===== src/rtl/core_pkg.sv =====
// Shared definitions for the execute-stage hazard controller:
// forwarding select codes, FSM encodings and the shadow pipeline entry.
package core_pkg;

    localparam logic [1:0] FWD_RF  = 2'd0;
    localparam logic [1:0] FWD_EX  = 2'd1;
    localparam logic [1:0] FWD_MEM = 2'd2;

    typedef enum logic {
        HZ_RUN   = 1'b0,
        HZ_FLUSH = 1'b1
    } hz_state_e;

    // Control-only shadow of one in-flight instruction; no data is tracked.
    typedef struct packed {
        logic       valid;
        logic [4:0] rd;
        logic       wb;
        logic       load;
    } shadow_t;

endpackage


===== src/rtl/hz_match.sv =====
// Compares one decode source register against one shadow entry.
// x0 is hard-wired to zero, so a write to it never produces a dependency.
module hz_match
    import core_pkg::*;
(
    input  logic [4:0] src_i,
    input  logic       uses_i,
    input  shadow_t    entry_i,
    output logic       match_o,
    output logic       is_load_o
);

    assign match_o = entry_i.valid && entry_i.wb && (entry_i.rd != 5'd0)
                  && (entry_i.rd == src_i) && uses_i;
    assign is_load_o = entry_i.load;

endmodule


===== src/rtl/ex_hazard_ctrl.sv =====
// Execute-stage sequencing: tracks EX/MEM destinations, selects operand
// forwarding, inserts load-use bubbles and squashes after taken branches.
module ex_hazard_ctrl
    import core_pkg::*;
#(
    parameter int unsigned FLUSH_CYCLES = 2
) (
    input  logic       CLK,
    input  logic       RST,
    input  logic       id_valid,
    input  logic [4:0] id_rs1,
    input  logic [4:0] id_rs2,
    input  logic       id_uses_rs1,
    input  logic       id_uses_rs2,
    input  logic [4:0] id_rd,
    input  logic       id_write_back,
    input  logic       id_load,
    input  logic       ex_branch_taken,
    input  logic       mem_busy,
    output logic       stall,
    output logic       freeze,
    output logic       take_branch,
    output logic       pc_redirect,
    output logic [1:0] fwd_op1,
    output logic [1:0] fwd_op2
);

    // Counter holds the squash cycles still owed after the current one.
    localparam logic [2:0] FLUSH_LOAD = 3'(FLUSH_CYCLES - 1);

    shadow_t   ex_q, ex_d;
    shadow_t   mem_q, mem_d;
    hz_state_e state_q, state_d;
    logic [2:0] cnt_q, cnt_d;

    logic ex_m1, ex_m2, mem_m1, mem_m2;
    logic ex_l1, ex_l2, mem_l1, mem_l2;
    logic load_use;
    logic issue;
    logic unused_mem_load;

    hz_match u_ex_rs1 (
        .src_i    (id_rs1),
        .uses_i   (id_uses_rs1),
        .entry_i  (ex_q),
        .match_o  (ex_m1),
        .is_load_o(ex_l1)
    );

    hz_match u_ex_rs2 (
        .src_i    (id_rs2),
        .uses_i   (id_uses_rs2),
        .entry_i  (ex_q),
        .match_o  (ex_m2),
        .is_load_o(ex_l2)
    );

    hz_match u_mem_rs1 (
        .src_i    (id_rs1),
        .uses_i   (id_uses_rs1),
        .entry_i  (mem_q),
        .match_o  (mem_m1),
        .is_load_o(mem_l1)
    );

    hz_match u_mem_rs2 (
        .src_i    (id_rs2),
        .uses_i   (id_uses_rs2),
        .entry_i  (mem_q),
        .match_o  (mem_m2),
        .is_load_o(mem_l2)
    );

    // A load already in MEM can be forwarded, so its load flag is irrelevant.
    assign unused_mem_load = mem_l1 | mem_l2;

    assign freeze      = mem_busy;
    assign take_branch = (state_q == HZ_FLUSH) || ((state_q == HZ_RUN) && ex_branch_taken);
    assign pc_redirect = (state_q == HZ_RUN) && ex_branch_taken && !mem_busy;
    assign load_use    = (ex_m1 && ex_l1) || (ex_m2 && ex_l2);
    assign stall       = load_use && !take_branch;
    assign issue       = id_valid && !stall && !mem_busy && !take_branch;

    assign fwd_op1 = ex_m1 ? FWD_EX : (mem_m1 ? FWD_MEM : FWD_RF);
    assign fwd_op2 = ex_m2 ? FWD_EX : (mem_m2 ? FWD_MEM : FWD_RF);

    always_comb begin
        // NOTE: every always_comb target gets a default first so no path can infer a latch.
        ex_d    = ex_q;
        mem_d   = mem_q;
        state_d = state_q;
        cnt_d   = cnt_q;

        if (!mem_busy) begin
            mem_d = ex_q;
            if (issue) begin
                ex_d = '{valid: 1'b1, rd: id_rd, wb: id_write_back, load: id_load};
            end else begin
                ex_d = '0;
            end

            unique case (state_q)
                HZ_RUN: begin
                    if (ex_branch_taken) begin
                        cnt_d = FLUSH_LOAD;
                        if (FLUSH_LOAD != 3'd0) begin
                            state_d = HZ_FLUSH;
                        end
                    end
                end
                HZ_FLUSH: begin
                    if (cnt_q <= 3'd1) begin
                        cnt_d   = 3'd0;
                        state_d = HZ_RUN;
                    end else begin
                        cnt_d = cnt_q - 3'd1;
                    end
                end
                default: begin
                    state_d = HZ_RUN;
                    cnt_d   = 3'd0;
                end
            endcase
        end
    end

    // NOTE: sequential state uses non-blocking assignments so every register samples pre-edge values.
    always_ff @(posedge CLK or posedge RST) begin
        if (RST) begin
            ex_q    <= '0;
            mem_q   <= '0;
            state_q <= HZ_RUN;
            cnt_q   <= 3'd0;
        end else begin
            ex_q    <= ex_d;
            mem_q   <= mem_d;
            state_q <= state_d;
            cnt_q   <= cnt_d;
        end
    end

endmodule


===== config.mk =====
export PLATFORM = ihp-sg13g2
export DESIGN_NAME = ex_hazard_ctrl
export DESIGN_NICKNAME = d
export VERILOG_FILES = /design/src/rtl/core_pkg.sv /design/src/rtl/hz_match.sv /design/src/rtl/ex_hazard_ctrl.sv
export SDC_FILE = /design/constraint.sdc
export NUM_CORES = 1
export LEC_CHECK = 0
export BUFFER_PORTS_ARGS = -buffer_cell sg13g2_buf_4
export CAP_MARGIN = 20
export CORE_MARGIN = 20
export CORE_UTILIZATION = 45
export CTS_CLUSTER_DIAMETER = 40
export CTS_CLUSTER_SIZE = 7
export DETAILED_ROUTE_END_ITERATION = 10
export GPL_TIMING_DRIVEN = 0
export PLACE_DENSITY = 0.77
export SLEW_MARGIN = 10
export SYNTH_ARGS = -nofsm -noshare
export SYNTH_HDL_FRONTEND = slang
export SYNTH_SLANG_ARGS = --single-unit
export TNS_END_PERCENT = 10

===== constraint.sdc =====
create_clock -name CLK -period 1.2 [get_ports CLK]
set_input_delay 0.06 -clock CLK [delete_from_list [all_inputs] [get_ports CLK]]
set_output_delay 0.06 -clock CLK [all_outputs]
set_load 0.05 [all_outputs]

===== ihp-sg13g2_excerpts/config.mk =====
# From ihp-sg13g2/config.mk (excerpt)
# A value set with ?= is a default, which the design's own settings replace.
export DONT_USE_CELLS += \
sg13g2_lgcp_1 \
sg13g2_sighold \
sg13g2_slgcp_1 \
sg13g2_dfrbp_2
export CORE_MARGIN ?= 17.5
export PLACE_DENSITY ?= 0.65
export MIN_ROUTING_LAYER    ?= Metal2
export MAX_ROUTING_LAYER    ?= Metal5

===== ihp-sg13g2_excerpts/tech.lef =====
# From ihp-sg13g2/lef/sg13g2_tech.lef (excerpt)
LAYER Metal2
  TYPE ROUTING ;
  DIRECTION VERTICAL ;
  PITCH 0.48 ;
  WIDTH 0.20 ;
END Metal2
LAYER Metal3
  TYPE ROUTING ;
  DIRECTION HORIZONTAL ;
  PITCH 0.42 ;
  WIDTH 0.20 ;
END Metal3
LAYER Metal4
  TYPE ROUTING ;
  DIRECTION VERTICAL ;
  PITCH 0.48 ;
  WIDTH 0.20 ;
END Metal4
LAYER Metal5
  TYPE ROUTING ;
  DIRECTION HORIZONTAL ;
  PITCH 0.42 ;
  WIDTH 0.20 ;
END Metal5
# From ihp-sg13g2/lef/sg13g2_stdcell.lef (excerpt)
SITE CoreSite
  CLASS CORE ;
  SIZE 0.48 BY 3.78 ;
END CoreSite

===== ihp-sg13g2_excerpts/setRC.tcl =====
# From ihp-sg13g2/setRC.tcl (excerpt)
# Resistance in kohm and capacitance in pF, per um of wire. Final timing uses extracted values instead.
set_layer_rc -layer Metal2 -resistance 2.53519E-03 -capacitance 1.69121E-04
set_layer_rc -layer Metal3 -resistance 1.54329E-03 -capacitance 1.82832E-04
set_layer_rc -layer Metal4 -resistance 6.31424E-04 -capacitance 1.66454E-04
set_layer_rc -layer Metal5 -resistance 6.84051E-04 -capacitance 8.57431E-05
set_wire_rc -signal -resistance 2.07259E-03 -capacitance 1.73072E-04
set_wire_rc -clock -resistance 2.48603E-03 -capacitance 1.44812E-04

===== ihp-sg13g2_excerpts/cells.lib =====
/* Parts of the Liberty data used for synthesis and timing (excerpt, values as in the source).
   Cells: for some kinds of gate, the type with the most instances after synthesis (run 1). Some
   cells of the worst setup path after layout (run 1) are included. Delay tables are given for some
   arcs of that path, cut to the rows and columns near its slews and loads. Everything else is left
   out. */
/* ihp-sg13g2/lib/sg13g2_stdcell_typ_1p20V_25C.lib */
library (sg13g2_stdcell_typ_1p20V_25C) {
  delay_model : table_lookup;
  capacitive_load_unit (1,pf);
  leakage_power_unit : "1pW";
  time_unit : "1ns";
  voltage_unit : "1V";
  input_threshold_pct_fall : 50;
  input_threshold_pct_rise : 50;
  nom_temperature : 25;
  nom_voltage : 1.2;
  output_threshold_pct_fall : 50;
  output_threshold_pct_rise : 50;
  slew_lower_threshold_pct_fall : 20;
  slew_lower_threshold_pct_rise : 20;
  slew_upper_threshold_pct_fall : 80;
  slew_upper_threshold_pct_rise : 80;
  operating_conditions (sg13g2_stdcell_typ_1p20V_25C) {
    process : 1;
    temperature : 25;
    voltage : 1.2;
  }
  lu_table_template (TIMING_DELAY_7x7ds1) {
    variable_1 : input_net_transition;
    variable_2 : total_output_net_capacitance;
  }
  cell (sg13g2_buf_4) {
    area : 14.5152;
    pin (X) {
      direction : "output";
      function : "A";
      timing () {
        related_pin : "A";
        timing_sense : positive_unate;
        timing_type : combinational;
        cell_fall (TIMING_DELAY_7x7ds1) {
          index_1 ("0.0186, 0.0966, 0.174, 0.3294");
          index_2 ("0.001, 0.0936");
          values ( \
            "0.0624446, 0.126646", \
            "0.0998451, 0.165055", \
            "0.124525, 0.191821", \
            "0.159644, 0.231784" \
          );
        }
      }
    }
    pin (A) {
      direction : "input";
      capacitance : 0.00370215;
    }
  }
  cell (sg13g2_dfrbpq_1) {
    area : 48.9888;
    cell_leakage_power : 510.516;
    pin (Q) {
      direction : "output";
      function : "IQ";
    }
    pin (CLK) {
      direction : "input";
      capacitance : 0.00276968;
    }
    pin (D) {
      direction : "input";
      capacitance : 0.00141962;
    }
    pin (RESET_B) {
      direction : "input";
      capacitance : 0.00508666;
    }
    ff (IQ,IQN) {
      clear : "RESET_B'";
      clocked_on : "CLK";
      next_state : "D";
    }
  }
  cell (sg13g2_dfrbpq_2) {
    area : 50.8032;
    pin (Q) {
      direction : "output";
      function : "IQ";
      timing () {
        related_pin : "CLK";
        timing_sense : non_unate;
        timing_type : rising_edge;
        cell_fall (TIMING_DELAY_7x7ds1) {
          index_1 ("0.0186, 0.0966, 0.174");
          index_2 ("0.001, 0.0468, 0.078");
          values ( \
            "0.166796, 0.229169, 0.264228", \
            "0.204373, 0.266674, 0.301771", \
            "0.229688, 0.291984, 0.327085" \
          );
        }
      }
    }
    pin (CLK) {
      direction : "input";
      capacitance : 0.00277906;
    }
    pin (D) {
      direction : "input";
      capacitance : 0.00142328;
    }
    pin (RESET_B) {
      direction : "input";
      capacitance : 0.00513072;
    }
    ff (IQ,IQN) {
      clear : "RESET_B'";
      clocked_on : "CLK";
      next_state : "D";
    }
  }
  cell (sg13g2_nand2_1) {
    area : 7.2576;
    cell_leakage_power : 81.2456;
    pin (Y) {
      direction : "output";
      function : "!(A*B)";
    }
    pin (A) {
      direction : "input";
      capacitance : 0.00288593;
    }
    pin (B) {
      direction : "input";
      capacitance : 0.00297812;
    }
  }
  cell (sg13g2_o21ai_1) {
    area : 9.072;
    cell_leakage_power : 126.64;
    pin (Y) {
      direction : "output";
      function : "!((A1+A2)*B1)";
      timing () {
        related_pin : "A1";
        timing_sense : negative_unate;
        timing_type : combinational;
        cell_fall (TIMING_DELAY_7x7ds1) {
          index_1 ("0.0186, 0.0966");
          index_2 ("0.001, 0.0234");
          values ( \
            "0.0463427, 0.141384", \
            "0.0732122, 0.176555" \
          );
        }
      }
      timing () {
        related_pin : "A2";
        timing_sense : negative_unate;
        timing_type : combinational;
        cell_rise (TIMING_DELAY_7x7ds1) {
          index_1 ("0.0186, 0.0966");
          index_2 ("0.001, 0.0234, 0.039");
          values ( \
            "0.0584838, 0.216364, 0.323736", \
            "0.0878974, 0.251992, 0.359716" \
          );
        }
      }
    }
    pin (A1) {
      direction : "input";
      capacitance : 0.00337155;
    }
    pin (A2) {
      direction : "input";
      capacitance : 0.0033406;
    }
    pin (B1) {
      direction : "input";
      capacitance : 0.00320963;
    }
  }
  cell (sg13g2_or2_1) {
    area : 9.072;
    pin (X) {
      direction : "output";
      function : "(A+B)";
      timing () {
        related_pin : "B";
        timing_sense : positive_unate;
        timing_type : combinational;
        cell_rise (TIMING_DELAY_7x7ds1) {
          index_1 ("0.0186, 0.0966, 0.174");
          index_2 ("0.001, 0.0234");
          values ( \
            "0.0521907, 0.117816", \
            "0.0863646, 0.152687", \
            "0.107793, 0.174958" \
          );
        }
      }
    }
    pin (A) {
      direction : "input";
      capacitance : 0.00246875;
    }
    pin (B) {
      direction : "input";
      capacitance : 0.00229712;
    }
  }
  cell (sg13g2_xor2_1) {
    area : 14.5152;
    cell_leakage_power : 184.817;
    pin (X) {
      direction : "output";
      function : "(A^B)";
    }
    pin (A) {
      direction : "input";
      capacitance : 0.00574527;
    }
    pin (B) {
      direction : "input";
      capacitance : 0.00513561;
    }
  }
}

* After elaboration in Yosys (flattened, before gate mapping) *
Cells that the tools add are included.
Widths: inputs -> output; s select.

operators by class
  $add $sub $neg = 1
  reductions and logical operators = 28
  bitwise gates (word level) = 2
  equality and inequality tests = 5
  muxes and demuxes = 11
  magnitude comparators = 1

operator list
  cell                 number
  $eq 5x5->1           4
  $logic_and 1x1->1    20
  $reduce_bool 5->1    2
  $mux 2               4
  $mux 8               1
  $mux 3               2
  $pmux 3 s2           1
  $le 3x1->1 const B   1
  $logic_not 1->1      3
  $sub 3x1->3 const B  1
  $logic_or 1x1->1     2
  $mux 1               2
  $ne 2x2->1 const B   1
  $not 1->1            2
  $pmux 1 s2           1
  $reduce_and 2->1     1

storage, ports and cells
  register bits = 19

* Longest topological paths before layout *
Gate-level depths: netlist (run 1).

  word-level depth = 12
  gate-level depth with buffers = 5

* Modules after synthesis *
Synthesis (run 1) repeated with hierarchy kept, for this count alone.

second synthesis, totals
  cells, all modules = 134
  area, all modules = 2113.7 µm²

modules (own cells, without submodules)
  module          area each (µm²)  sequential area each (µm²)  cells an instance  instances
  ex_hazard_ctrl  1576.6           979.8                       86                 1
  hz_match        134.3            0.0                         12                 4

* Worst setup path after synthesis (run 1) *
Ideal clock, no wire load.

  path type = register to output
  start point = register ex_q[6] (netlist name)
  end point = output port fwd_op1[1]
  arrival time = 1129 ps
  data required time = 1140 ps
  stages on the path, launching flop included = 5
  slack = 11 ps
  path buffers = 0
  cell sequence = dfrbpq_1 or4_1 o21ai_1 nor2_1 nor3_1

between the ends
  cells in the longest elaborated chain, start to end = 5

ends and longest elaborated chain
  element                            RTL line               text
  from (decl)                        ex_hazard_ctrl.sv:31   shadow_t ex_q, ex_d;
  from (signal assigned)             ex_hazard_ctrl.sv:130  ex_q <= '0;
  from (signal assigned)             ex_hazard_ctrl.sv:135  ex_q <= ex_d;
  $reduce_bool 5->1                  hz_match.sv:13         assign match_o = entry_i.valid && entry_i.wb && (entry_i.rd != 5'd0)
  $logic_and 1x1->1                  hz_match.sv:13
  $logic_and 1x1->1 * (2 in series)  hz_match.sv:14         && (entry_i.rd == src_i) && uses_i;
  net ex_m1                          ex_hazard_ctrl.sv:36   logic ex_m1, ex_m2, mem_m1, mem_m2;
  $mux 2 *                           ex_hazard_ctrl.sv:84   assign fwd_op1 = ex_m1 ? FWD_EX : (mem_m1 ? FWD_MEM : FWD_RF);
  to (decl)                          ex_hazard_ctrl.sv:24   output logic [1:0] fwd_op1,

Mark *: on every way through the listed nets, which the timed path passes. The rest lies on a longest branch.

* Worst setup path in the final report (run 1) *
  start point = register ex_q[4] (netlist name)
  end point = register ex_q[3] (netlist name)

between the ends
  cells in the longest elaborated chain, start to end = 12

ends and longest elaborated chain
  element                            RTL line              text
  $reduce_bool 5->1                  hz_match.sv:13
  $logic_and 1x1->1                  hz_match.sv:13
  $logic_and 1x1->1 (2 in series)    hz_match.sv:14
  $logic_and 1x1->1                  ex_hazard_ctrl.sv:80  assign load_use = (ex_m1 && ex_l1) || (ex_m2 && ex_l2);
  $logic_or 1x1->1 *                 ex_hazard_ctrl.sv:80
  $logic_and 1x1->1 *                ex_hazard_ctrl.sv:81  assign stall = load_use && !take_branch;
  $logic_not 1->1 *                  ex_hazard_ctrl.sv:82  assign issue = id_valid && !stall && !mem_busy && !take_branch;
  $logic_and 1x1->1 * (3 in series)  ex_hazard_ctrl.sv:82
  $mux 8 *                           ex_hazard_ctrl.sv:96  if (issue) begin

Every way passes the cells marked *; elsewhere a longest branch is shown, timed or not.
A chain may end at the register's enable or synchronous reset.

* Cells and area after synthesis (run 1), for the excerpt's cell types *
instances and area
  library cell                   number  area (µm²)
  dfrbpq_1                       19      930.8
  xor2_1                         16      232.2
  o21ai_1                        13      117.9
  nand2_1                        12      87.1
  or2_1                          3       27.2
  types not in the excerpt (17)  60      618.6
  total                          123     2013.9

* Worst setup path after layout (run 1), arc by arc *
Loads are pin plus wire capacitance. Wire resistance can move a delay away from a plain table lookup.

launch
  path type = register to register
  clock arrival at the launching flip-flop = 0.1887 ns

arcs
  library cell  pins      edges         input wire delay (ns)  input transition (ns)  fanout  load (pF)  arc delay (ns)
  dfrbpq_2      CLK -> Q  rise -> fall  0.0000                 0.0537                 5       0.0314     0.2247
  or4_1         B -> X    fall -> fall  0.0004                 0.0606                 1       0.0046     0.2096
  o21ai_1       A1 -> Y   fall -> rise  0.0000                 0.0461                 1       0.0039     0.0971
  buf_2         A -> X    rise -> rise  0.0000                 0.0775                 4       0.0272     0.1247
  or2_1         B -> X    rise -> rise  0.0004                 0.0659                 2       0.0155     0.1157
  o21ai_1       A1 -> Y   rise -> fall  0.0001                 0.0714                 1       0.0099     0.1045
  buf_4         A -> X    fall -> fall  0.0002                 0.0982                 7       0.0386     0.1261
  o21ai_1       A2 -> Y   fall -> rise  0.0015                 0.0447                 1       0.0034     0.0853

end of the path
  arrival time = 1.2790 ns
  data required time = 1.2665 ns
  slack = -0.0125 ns

==> flow_summary.yaml, run 1 <==
status:
  status: "complete, but fails checks"
  violations: "setup timing"
critical_path:
  slowest_stage: "dfrbpq_2"
  cp_common_cell: "o21ai_1"
  critPathMaxFanout: 7
  cpLargestDelayFamily: "simple AND/OR/NAND/NOR gates"
  cp-end-kind: "flip-flop"
  crit_path_cell_trace: "or4_1, o21ai_1, buf_2, or2_1, o21ai_1, buf_4, o21ai_1"
  cp_data_arrival_time_ns: 1.28
  cpPeakStageDelay_ns: 0.22
  required_ns: 1.27
  cp-start-kind: "flip-flop"
  worst-path-buf-inv: 2
  crit_type: "flip-flop to flip-flop"
sta:
  finalSetupViolations: 7
  slew_headroom: 0.913
  fin_ws_ns: -0.0125
  drv_fanout: 0
  finalCritPeriodShare: 1.01
  fmax_mhz: 825
  fin_skew_ns: 0.00275
  hold_viol: 0
  fin_setup_tns_ns: -0.0389
  period_minus_slack_ns: 1.21
  worst_pin_slew_ns: 0.218
  rsz0062_at_grt: "true"
  drv_slew: 0
die:
  row_count: 16
  fp.dieH_um: 107
  initial_core_util: 0.499
  tap_cells: 0
  dieArea_um2: 11400
  die-width_um: 107
  ios: 32
  core_region_area_um2: 4040
power:
  p_leak_uw: 0.106
  finalPower_uw: 1450
  peakVddDrop_uv: 4150
  power.density_nw_per_um2: 546
clock_tree:
  cts_root_buf: "buf_2"
  cts_made_buffers: 5
  htree_num_levels: 2
  cts_sinks: 19
  clk_latency_ns: 0.19
  clkTransAtPathRegs_ns: 0.06
  tritoncts: "done"
  cts_max_path_buffers: 2
synth:
  avgSynthCellArea_um2: 16.4
  yosysWarnings: 1
  yosysTopAreaCell: "dfrbpq_1"
  synth_commonest_cells: "dfrbpq_1, xor2_1, o21ai_1"
  synth-main-ff-cell: "dfrbpq_1"
  synthSimpleGateAreaFrac: 0.208
  post-synth-top-area-fraction: 0.462
  ys_types: 22
  synthXorXnorAreaFrac: 0.144
  synth_area_um2: 2010
  postSynthCellCount: 123
  yosysMostFrequentCell: "dfrbpq_1"
  synth_nets: 147
  synth_comb_area_leader: "simple AND/OR/NAND/NOR gates"
  ys_top_cells_by_area: "dfrbpq_1, xor2_1, o21ai_1"
  synth-seq-cells: 19
  synth_compound_area_frac: 0.0738
  synth_mux_area_frac: 0.0640
  synth_seq_area_share: 0.462
min_path:
  hp-class: "primary input to flip-flop"
final_layout:
  final_area_um2: 2660
  drive_gt1_frac: 0.310
  num-nets-final: 193
  areaGrowthSynthToFinish_pct: 32.0
  fill_cells: 195
  multi_input_area_um2: 1020
  n_antenna_cell: 0
  seqCellArea_um2: 940
global_routing:
  grt_pass1_wl_mm: 6.35
  antenna_found_initial: 0
  grt_start_max_net_pins: 9
  gr-usage-all-layers: 0.0532
  grt_pass1_vias: 1038
  grt_overflow_total: 0
place:
  port-buffer-count: 31
  postPlaceCellArea_um2: 2500
  globalplace.congestion: 0.493
  dp_hpwl_mm: 3.33
routing:
  dr_total_vias: 965
  viasPerCell: 5.74
  drc: 0
  dr.pass1.iters: 4
  routedWlPerCell_um: 24.7
  wirelength_mm: 4.15
  ant_nets: 0
  drt_iter0_markers: 61
run:
  max-cap-violations: 0
state kept, by name (all words and copies together) (netlist names):
signal	flops
cnt_q	3
ex_q	8
mem_q	7
state_q	1
cell families (layout without fill, tap and decap cells):
| logic type | after synthesis | in the layout |
|---|---|---|
| compound gates | 16 | 16 |
| mux | 7 | 7 |
| buf+inv | 16 | 61 |
| simple gates | 45 | 45 |
| flops | 19 | 19 |
| xor+xnor | 20 | 20 |
layout make-up:
| class | instances | area share |
|---|---|---|
| Buffer | 5 | 0.0143 |
| Inverter | 11 | 0.0225 |
| Clock buffer | 5 | 0.0171 |
| Timing Repair Buffer | 39 | 0.208 |
| Multi-Input combinational cell | 88 | 0.382 |
| Sequential cell | 19 | 0.354 |
| Clock inverter | 1 | 0.00205 |
path summary, 6_finish.rpt:
path                       endpoint  cells after the start     start  slack, ns
min reg2reg                cnt_q[2]                      1  cnt_q[2]       0.31
min in group asynchronous   ex_q[3]                      3       RST       0.30
min                         ex_q[5]                      3  id_rd[3]       0.04
max                         ex_q[3]                      7   ex_q[4]      -0.01
max in group asynchronous  cnt_q[0]                      4       RST       0.62
max reg2reg                 ex_q[3]                      7   ex_q[4]      -0.01
power breakdown:
group | switching (µW) | internal, µW
clock | 134 | 85.3
sequential | 44.8 | 940
combinational | 112 | 136
worst register-to-register path, stage delays in order, from the launching register on:
cell,delay (ns)
dfrbpq_2,0.22
or4_1,0.21
o21ai_1,0.10
buf_2,0.12
or2_1,0.12
o21ai_1,0.10
buf_4,0.13
o21ai_1,0.09
routing by layer:
layer	part of all wire	routed length, µm	GRT usage	vias up
Metal1	-	-	-	513
Metal2	0.52	2180	0.131	433
Metal3	0.44	1840	0.0839	19
Metal4	0.032	133	0.00477	0
Metal5	0	0	0	-
metrics by stage:
stage | cells | util | hold WS [ns] | setup WS [ns]
floorplan | 123 | - | 0.170 | 0.0106
detailed placement | 159 | 0.620 | 0.236 | -0.119
global placement | 154 | 0.611 | 0.235 | -0.0847
finish | 168 | 0.659 | 0.0351 | -0.0125
global route | 168 | 0.659 | 0.0160 | -0.0941
CTS | 166 | 0.642 | 0.0304 | -0.0827
cells in the final DEF (no fill, tap or decap):
cell / synthesis / layout
a22oi_1: 2 / 2
nand2b_1: 4 / 4
xnor2_1: 4 / 4
mux2_2: 1 / 1
o21ai_1: 13 / 13
nor3_1: 4 / 1
inv_1: 11 / 12
nor2_1: 5 / 3
nor4_1: 4 / 4
nand2_1: 12 / 12
a21oi_1: 1 / 1
or2_1: 3 / 3
nor3_2: 0 / 3
buf_1: 5 / 10
nor2_2: 0 / 2
buf_8: 0 / 4
buf_4: 0 / 28
nand3_1: 3 / 3
nor4_2: 2 / 2
buf_2: 0 / 7
and2_1: 3 / 3
dfrbpq_2: 0 / 5
or4_1: 1 / 1
nor2b_1: 3 / 3
nand3b_1: 1 / 1
xor2_1: 16 / 16
dfrbpq_1: 19 / 14
mux2_1: 6 / 6
timing repair:
item / CTS / global route
resized for setup: 7 / 8
endpoints found under the setup margin: 11 / 13
pin swaps: 4 / 8
setup buffers: 1 / 2
hold buffers: 0 / 0
Note: power is estimated with default switching activity, not from simulation.
==> run 2: changes to the inputs <==
ABC_AREA = 1   (was default)
CORE_UTILIZATION = 43   (was 45)
PLACE_DENSITY = 0.74   (was 0.77)
==> run 2 against run 1 <==
Against the previous run: the flow now finishes without violations; utilization shrank 3.6 points; worst setup slack better by 0.066 ns; first-iteration DRC count down 8.2%; clock power fell by 3%; die area increased by 3.7%; area after synthesis grew 1.2%; count of clock-buffer cells in the layout did not move; non-clock buffer count increased by 5; largest power group unchanged.
==> flow_summary.yaml, run 2 <==
status:
  status: "completed"
clock_tree:
  htree_num_levels: 2
  cts_max_path_buffers: 2
  clkTransAtPathRegs_ns: 0.06
  cts_sinks: 19
  cts_made_buffers: 5
  ctsHoldBuffers: 0
  cts_root_buf: "buf_2"
  tritoncts: "done"
  clk_latency_ns: 0.19
power:
  switchingPower_uw: 250
  p_leak_uw: 0.123
  sw_frac_of_total: 0.186
  power_frac_comb: 0.144
  seqPwrFrac: 0.697
  clockPowerShare: 0.159
  power.density_nw_per_um2: 490
  p_int_uw: 1100
  peakVddDrop_uv: 6800
critical_path:
  cp_common_cell: "nand2_2"
  ff2ff_setup_slack_ns: 0.11
  reg2reg_depth: 10
  cpPeakStageDelay_ns: 0.22
  crit_path_cell_trace: "xnor2_1, nand2_1, nor2_2, nand3_1, nand2_2, nand2_2, buf_8, inv_8, buf_16"
  slowest_stage: "dfrbpq_2"
  cp-start-kind: "flip-flop"
  reg2reg_to: "ex_q[7]"
  reg2reg_from: "ex_q[6]"
  crit_type: "flip-flop to output port"
  required_ns: 1.14
  cp-end-kind: "output port"
  critPathMaxFanout: 6
  cp_data_arrival_time_ns: 1.09
final_layout:
  layout_common_cells: "nand2_1, buf_4, buf_1, inv_1, dfrbpq_1"
  top_register: "ex_q"
  drive_gt1_frac: 0.286
  n_antenna_cell: 0
  final_area_um2: 2750
  num-nets-final: 214
  areaGrowthSynthToFinish_pct: 34.7
  largest_reg_flops: 8
  final_common_cell: "nand2_1"
  fill_cells: 237
  reg.largest.list: "ex_q (8), mem_q (7), cnt_q (3)"
sta:
  hold_viol: 0
  finalCritPeriodShare: 0.955
  fin_ws_ns: 0.0536
  drv_fanout: 0
  rsz0062_at_grt: "true"
  period_minus_slack_ns: 1.15
  fmax_mhz: 872
  fin_setup_tns_ns: 0
  drv_slew: 0
  slew_headroom: 0.895
  worst_pin_slew_ns: 0.263
  finalSetupViolations: 0
  fin_skew_ns: 0.00648
global_routing:
  grt_overflow_total: 0
  gr-usage-all-layers: 0.0521
  grt_pass1_wl_mm: 6.78
  grt_pass1_vias: 1082
  grt_start_max_net_pins: 9
  antenna_found_initial: 0
synth:
  synth-seq-cells: 19
  yosysTopAreaCell: "dfrbpq_1"
  post-synth-top-area-fraction: 0.457
  ys_types: 22
  synth_nets: 163
  ys_top_cells_by_area: "dfrbpq_1, nand2_1, xor2_1"
  synth_compound_area_frac: 0.0516
  synth_comb_area_leader: "simple AND/OR/NAND/NOR gates"
  synthSimpleGateAreaFrac: 0.269
  avgSynthCellArea_um2: 14.7
  synth_seq_area_share: 0.457
  yosysWarnings: 1
  postSynthCellCount: 139
  synth_commonest_cells: "nand2_1, dfrbpq_1, inv_1"
  synth_area_um2: 2040
  synthXorXnorAreaFrac: 0.135
  synth_mux_area_frac: 0.0267
  yosysMostFrequentCell: "nand2_1"
  synth-main-ff-cell: "dfrbpq_1"
die:
  fp.dieH_um: 109
  row_count: 17
  dieArea_um2: 11800
  tap_cells: 0
  core_region_area_um2: 4410
  ios: 32
  initial_core_util: 0.462
  die-width_um: 109
min_path:
  hold_start: "id_rd[1]"
  hp-class: "primary input to flip-flop"
  hold_path_depth: 3
  min_delay_worst_endpoint: "ex_q[3]"
routing:
  routedWlPerCell_um: 22.5
  dr.pass1.iters: 4
  wirelength_mm: 4.26
  ant_nets: 0
  dr_total_vias: 1053
  drt_iter0_markers: 56
  viasPerCell: 5.57
  drc: 0
place:
  globalplace.congestion: 0.544
  port-buffer-count: 31
  dp_hpwl_mm: 3.33
  place_ws_ns: 0.0797
  postPlaceCellArea_um2: 2530
run:
  max-cap-violations: 0
==> run 2: cell types whose count changed after synthesis, sizes merged, moves of 3 or more <==
cell / delta
nand3: +8
o21ai: -6
nand2: +20
inv: +5
and2: -3
or2: -3
xnor2: +4
nor2: +6
xor2: -5
nor4: -5
mux2: -4
==> run 2: worst max-delay path by stage <==
stage / end / from / cells past startpoint / slack [ns]
floorplan: state_q / mem_busy / 3 / 0.11
global placement: stall / ex_q[5] / 8 / 0.15
detailed placement: stall / ex_q[5] / 9 / 0.08
CTS: stall / ex_q[3] / 9 / 0.001
global route: stall / ex_q[5] / 9 / -0.05
finish: stall / ex_q[6] / 9 / 0.05
==> run 2: timing repair <==
item / 4_1_cts / 5_1_grt
hold endpoints to repair: 0 / 0
setup endpoints to repair: 1 / 5
setup buffers: 4 / 3
pin swaps: 1 / 9
gates resized for setup: 9 / 14
==> run 2: per-layer routing <==
layer	wire, µm	GRT usage
Metal4	84	0
Metal2	2300	0.132
Metal5	0	0
Metal3	1880	0.0824
==> run 2: through the flow <==
| step | utilization | power (µW) | hold WS, ns | std cells |
|---|---|---|---|---|
| after floorplan | - | 1050 | 0.161 | 139 |
| after global placement | 0.564 | 1130 | 0.227 | 170 |
| after detailed placement | 0.574 | 1140 | 0.229 | 176 |
| after CTS | 0.600 | 1350 | 0.0163 | 186 |
| after global routing | 0.622 | 1400 | 0.0125 | 189 |
| final | 0.622 | 1350 | 0.0295 | 189 |
==> run 2: final cells by class <==
| class | instances | area (µm²) | share of cell area |
|---|---|---|---|
| buffer | 5 | 39.9 | 0.0145 |
| clock inverter | 1 | 5.44 | 0.00198 |
| clock buffer | 5 | 45.4 | 0.0165 |
| sequential | 19 | 940 | 0.342 |
| inverter | 16 | 103 | 0.0377 |
| timing repair buffer | 44 | 621 | 0.226 |
| multi-input combinational | 99 | 991 | 0.361 |
==> run 2: critical path, delay by kind of cell, from the launching register on <==
family | cells | cell delay (ns)
AND/OR/NAND/NOR | 5 | 0.37
buffers and inverters | 3 | 0.20
flip-flops | 1 | 0.22
XOR/XNOR | 1 | 0.10
==> run 2: logic make-up (layout without fill, tap and decap cells) <==
group	after synthesis	in the layout
AND/OR/NAND/NOR	66	66
buffers and inverters	21	71
XOR/XNOR	19	19
flip-flops	19	19
AO/OA/AOI/OAI	11	11
multiplexers	3	3
==> run 2: power by group through the flow <==
stage / Sequential (µW) / Combinational (µW) / Clock [µW]
6_report: 938 / 194 / 213
5_1_grt: 942 / 210 / 246
4_1_cts: 938 / 191 / 224
3_5_place_dp: 949 / 190 / 0
3_3_place_gp: 947 / 179 / 0
2_1_floorplan: 940 / 111 / 0
==> run 3: changes to the inputs <==
PLACE_DENSITY = 0.72   (was 0.74)
SYNTH_HIERARCHICAL = 1   (was default)
==> run 3 against run 2 <==
Against the previous run: final area up 16%; critical path type unchanged; first-iteration DRC count down 66%; final cell count up 26%; largest power group unchanged; register-to-register slack worse by 0.04 ns; count of clock-buffer cells in the layout unchanged; non-clock buffer count unchanged; critical path depth unchanged; utilization down 3.6 points; area after synthesis up 23%; clock power up 40%; sequential power up 11%.
==> flow_summary.yaml, run 3 <==
power:
  power.density_nw_per_um2: 531
  p_leak_uw: 0.160
  seqPwrFrac: 0.616
  switchingPower_uw: 394
  power_frac_comb: 0.207
  peakVddDrop_uv: 4280
  p_int_uw: 1300
  sw_frac_of_total: 0.233
  clockPowerShare: 0.176
final_layout:
  reg.largest.list: "ex_q (8), mem_q (7), cnt_q (3)"
  largest_reg_flops: 8
  final_common_cell: "nand2_1"
  n_antenna_cell: 0
  areaGrowthSynthToFinish_pct: 27.6
  finish.utilization: 0.586
  drive_gt1_frac: 0.414
  top_register: "ex_q"
  layout_common_cells: "nand2_1, buf_4, nand2_2"
  num-nets-final: 264
min_path:
  hp-class: "primary input to flip-flop"
critical_path:
  reg2reg_to: "ex_q[2]"
  ff2ff_setup_slack_ns: 0.07
  crit_path_start: "ex_q[5]"
  cp-start-kind: "flip-flop"
  reg2reg_depth: 10
  crit_type: "flip-flop to output port"
  endpoint: "fwd_op2[1]"
  reg2reg_from: "ex_q[5]"
  required_ns: 1.14
  cp_data_arrival_time_ns: 1.12
  critPathMaxFanout: 6
  cp-end-kind: "output port"
sta:
  hold_viol: 0
  finalCritPeriodShare: 0.980
  fmax_mhz: 850
  hold_slack_ns: 0.0273
  finalSetupViolations: 0
  rsz0062_at_grt: "true"
  worst_pin_slew_ns: 0.224
  fin_skew_ns: 0.00558
  drv_slew: 0
  drv_fanout: 0
  slew_headroom: 0.911
  fin_ws_ns: 0.0234
  period_minus_slack_ns: 1.18
die:
  ios: 32
  dieArea_um2: 13500
  fp.dieH_um: 116
  core_region_area_um2: 5450
  die-width_um: 116
  initial_core_util: 0.459
  row_count: 19
  tap_cells: 0
routing:
  dr_total_vias: 1214
  dr.pass1.iters: 4
  wirelength_mm: 4.69
  viasPerCell: 5.08
  drc: 0
  ant_nets: 0
  drt_iter0_markers: 19
  routedWlPerCell_um: 19.6
synth:
  synth_area_um2: 2500
  yosysWarnings: 7
  postSynthCellCount: 191
  avgSynthCellArea_um2: 13.1
  synth_nets: 215
clock_tree:
  clkTransAtPathRegs_ns: 0.04
  htree_num_levels: 2
  cts_max_path_buffers: 2
  cts_sinks: 19
  clk_latency_ns: 0.19
  cts_made_buffers: 5
  ctsHoldBuffers: 0
  tritoncts: "done"
  cts_root_buf: "buf_4"
global_routing:
  antenna_found_initial: 0
  grt_pass1_vias: 1265
  grt_overflow_total: 0
  grt_start_max_net_pins: 9
  gr-usage-all-layers: 0.0503
  grt_pass1_wl_mm: 7.54
run:
  max-cap-violations: 0
status:
  status: "completed"
place:
  port-buffer-count: 30
  place_ws_ns: 0.0297
  dp_hpwl_mm: 3.68
  globalplace.congestion: 0.505
## run 3: cell count changes in the layout (fill, tap and decap cells not counted), moves of 4 or more
cell and change:
nor2_2 +8, buf_2 -6, nand2_2 +18, xnor2_1 -7
mux2_1 +4, xor2_1 -7, buf_4 +4, inv_2 +14
nand2_1 +18, a21oi_1 +5, o21ai_1 -5, nand2b_1 +6
## run 3: per-stage QoR
stage	cells	total power [µW]	area [µm²]	TNS, ns
after CTS	237	1690	3110	-0.000532
final	239	1690	3190	0
after floorplan	191	1260	2500	0
after global placement	221	1370	2940	0
after global routing	239	1770	3190	-0.193
after detailed placement	226	1380	2970	0
## run 3: timing repair
item / 4_1_cts / 5_1_grt
setup endpoints to repair: 1 / 11
pin swaps: 1 / 4
setup buffers: 5 / 2
resized for setup: 6 / 12
## run 3: critical path, cell delays in order (launching register included)
cell,delay (ns)
dfrbpq_2,0.24
buf_8,0.10
nor2_1,0.03
nand2_1,0.05
a21oi_2,0.06
nor3_2,0.14
buf_1,0.10
buf_1,0.08
nor2b_2,0.04
buf_8,0.09
## run 3: layer usage
metal	wire length (µm)	share of wire	track usage
Metal4	62	0.013	0
Metal5	0	0	0
Metal2	2510	0.53	0.126
Metal3	2120	0.45	0.0807
## run 3: worst min-delay path by stage
stage | start | to | slack, ns | cells past startpoint
2_1_floorplan | id_load | ex_q[0] | 0.16 | 2
3_3_place_gp | id_load | ex_q[0] | 0.22 | 3
3_5_place_dp | id_rd[4] | ex_q[6] | 0.23 | 3
4_1_cts | id_rd[4] | ex_q[6] | 0.02 | 3
5_1_grt | id_rd[1] | ex_q[3] | 0.01 | 3
6_report | id_rd[4] | ex_q[6] | 0.03 | 3
## run 3: area by class of cell
cell class / instances / area, µm²
Timing Repair Buffer: 42 / 575
Sequential cell: 19 / 942
Inverter: 29 / 187
Clock buffer: 5 / 72.6
Multi-Input combinational cell: 136 / 1320
Clock inverter: 1 / 5.44
Buffer: 7 / 92.5
Fill cell: 317 / 2260
## run 3: power groups by stage
stage	Sequential [µW]	Combinational [µW]	Clock [µW]
2_1_floorplan	1030	234	0
3_3_place_gp	1050	324	0
3_5_place_dp	1050	336	0
4_1_cts	1040	342	303
5_1_grt	1050	388	332
6_report	1040	352	299
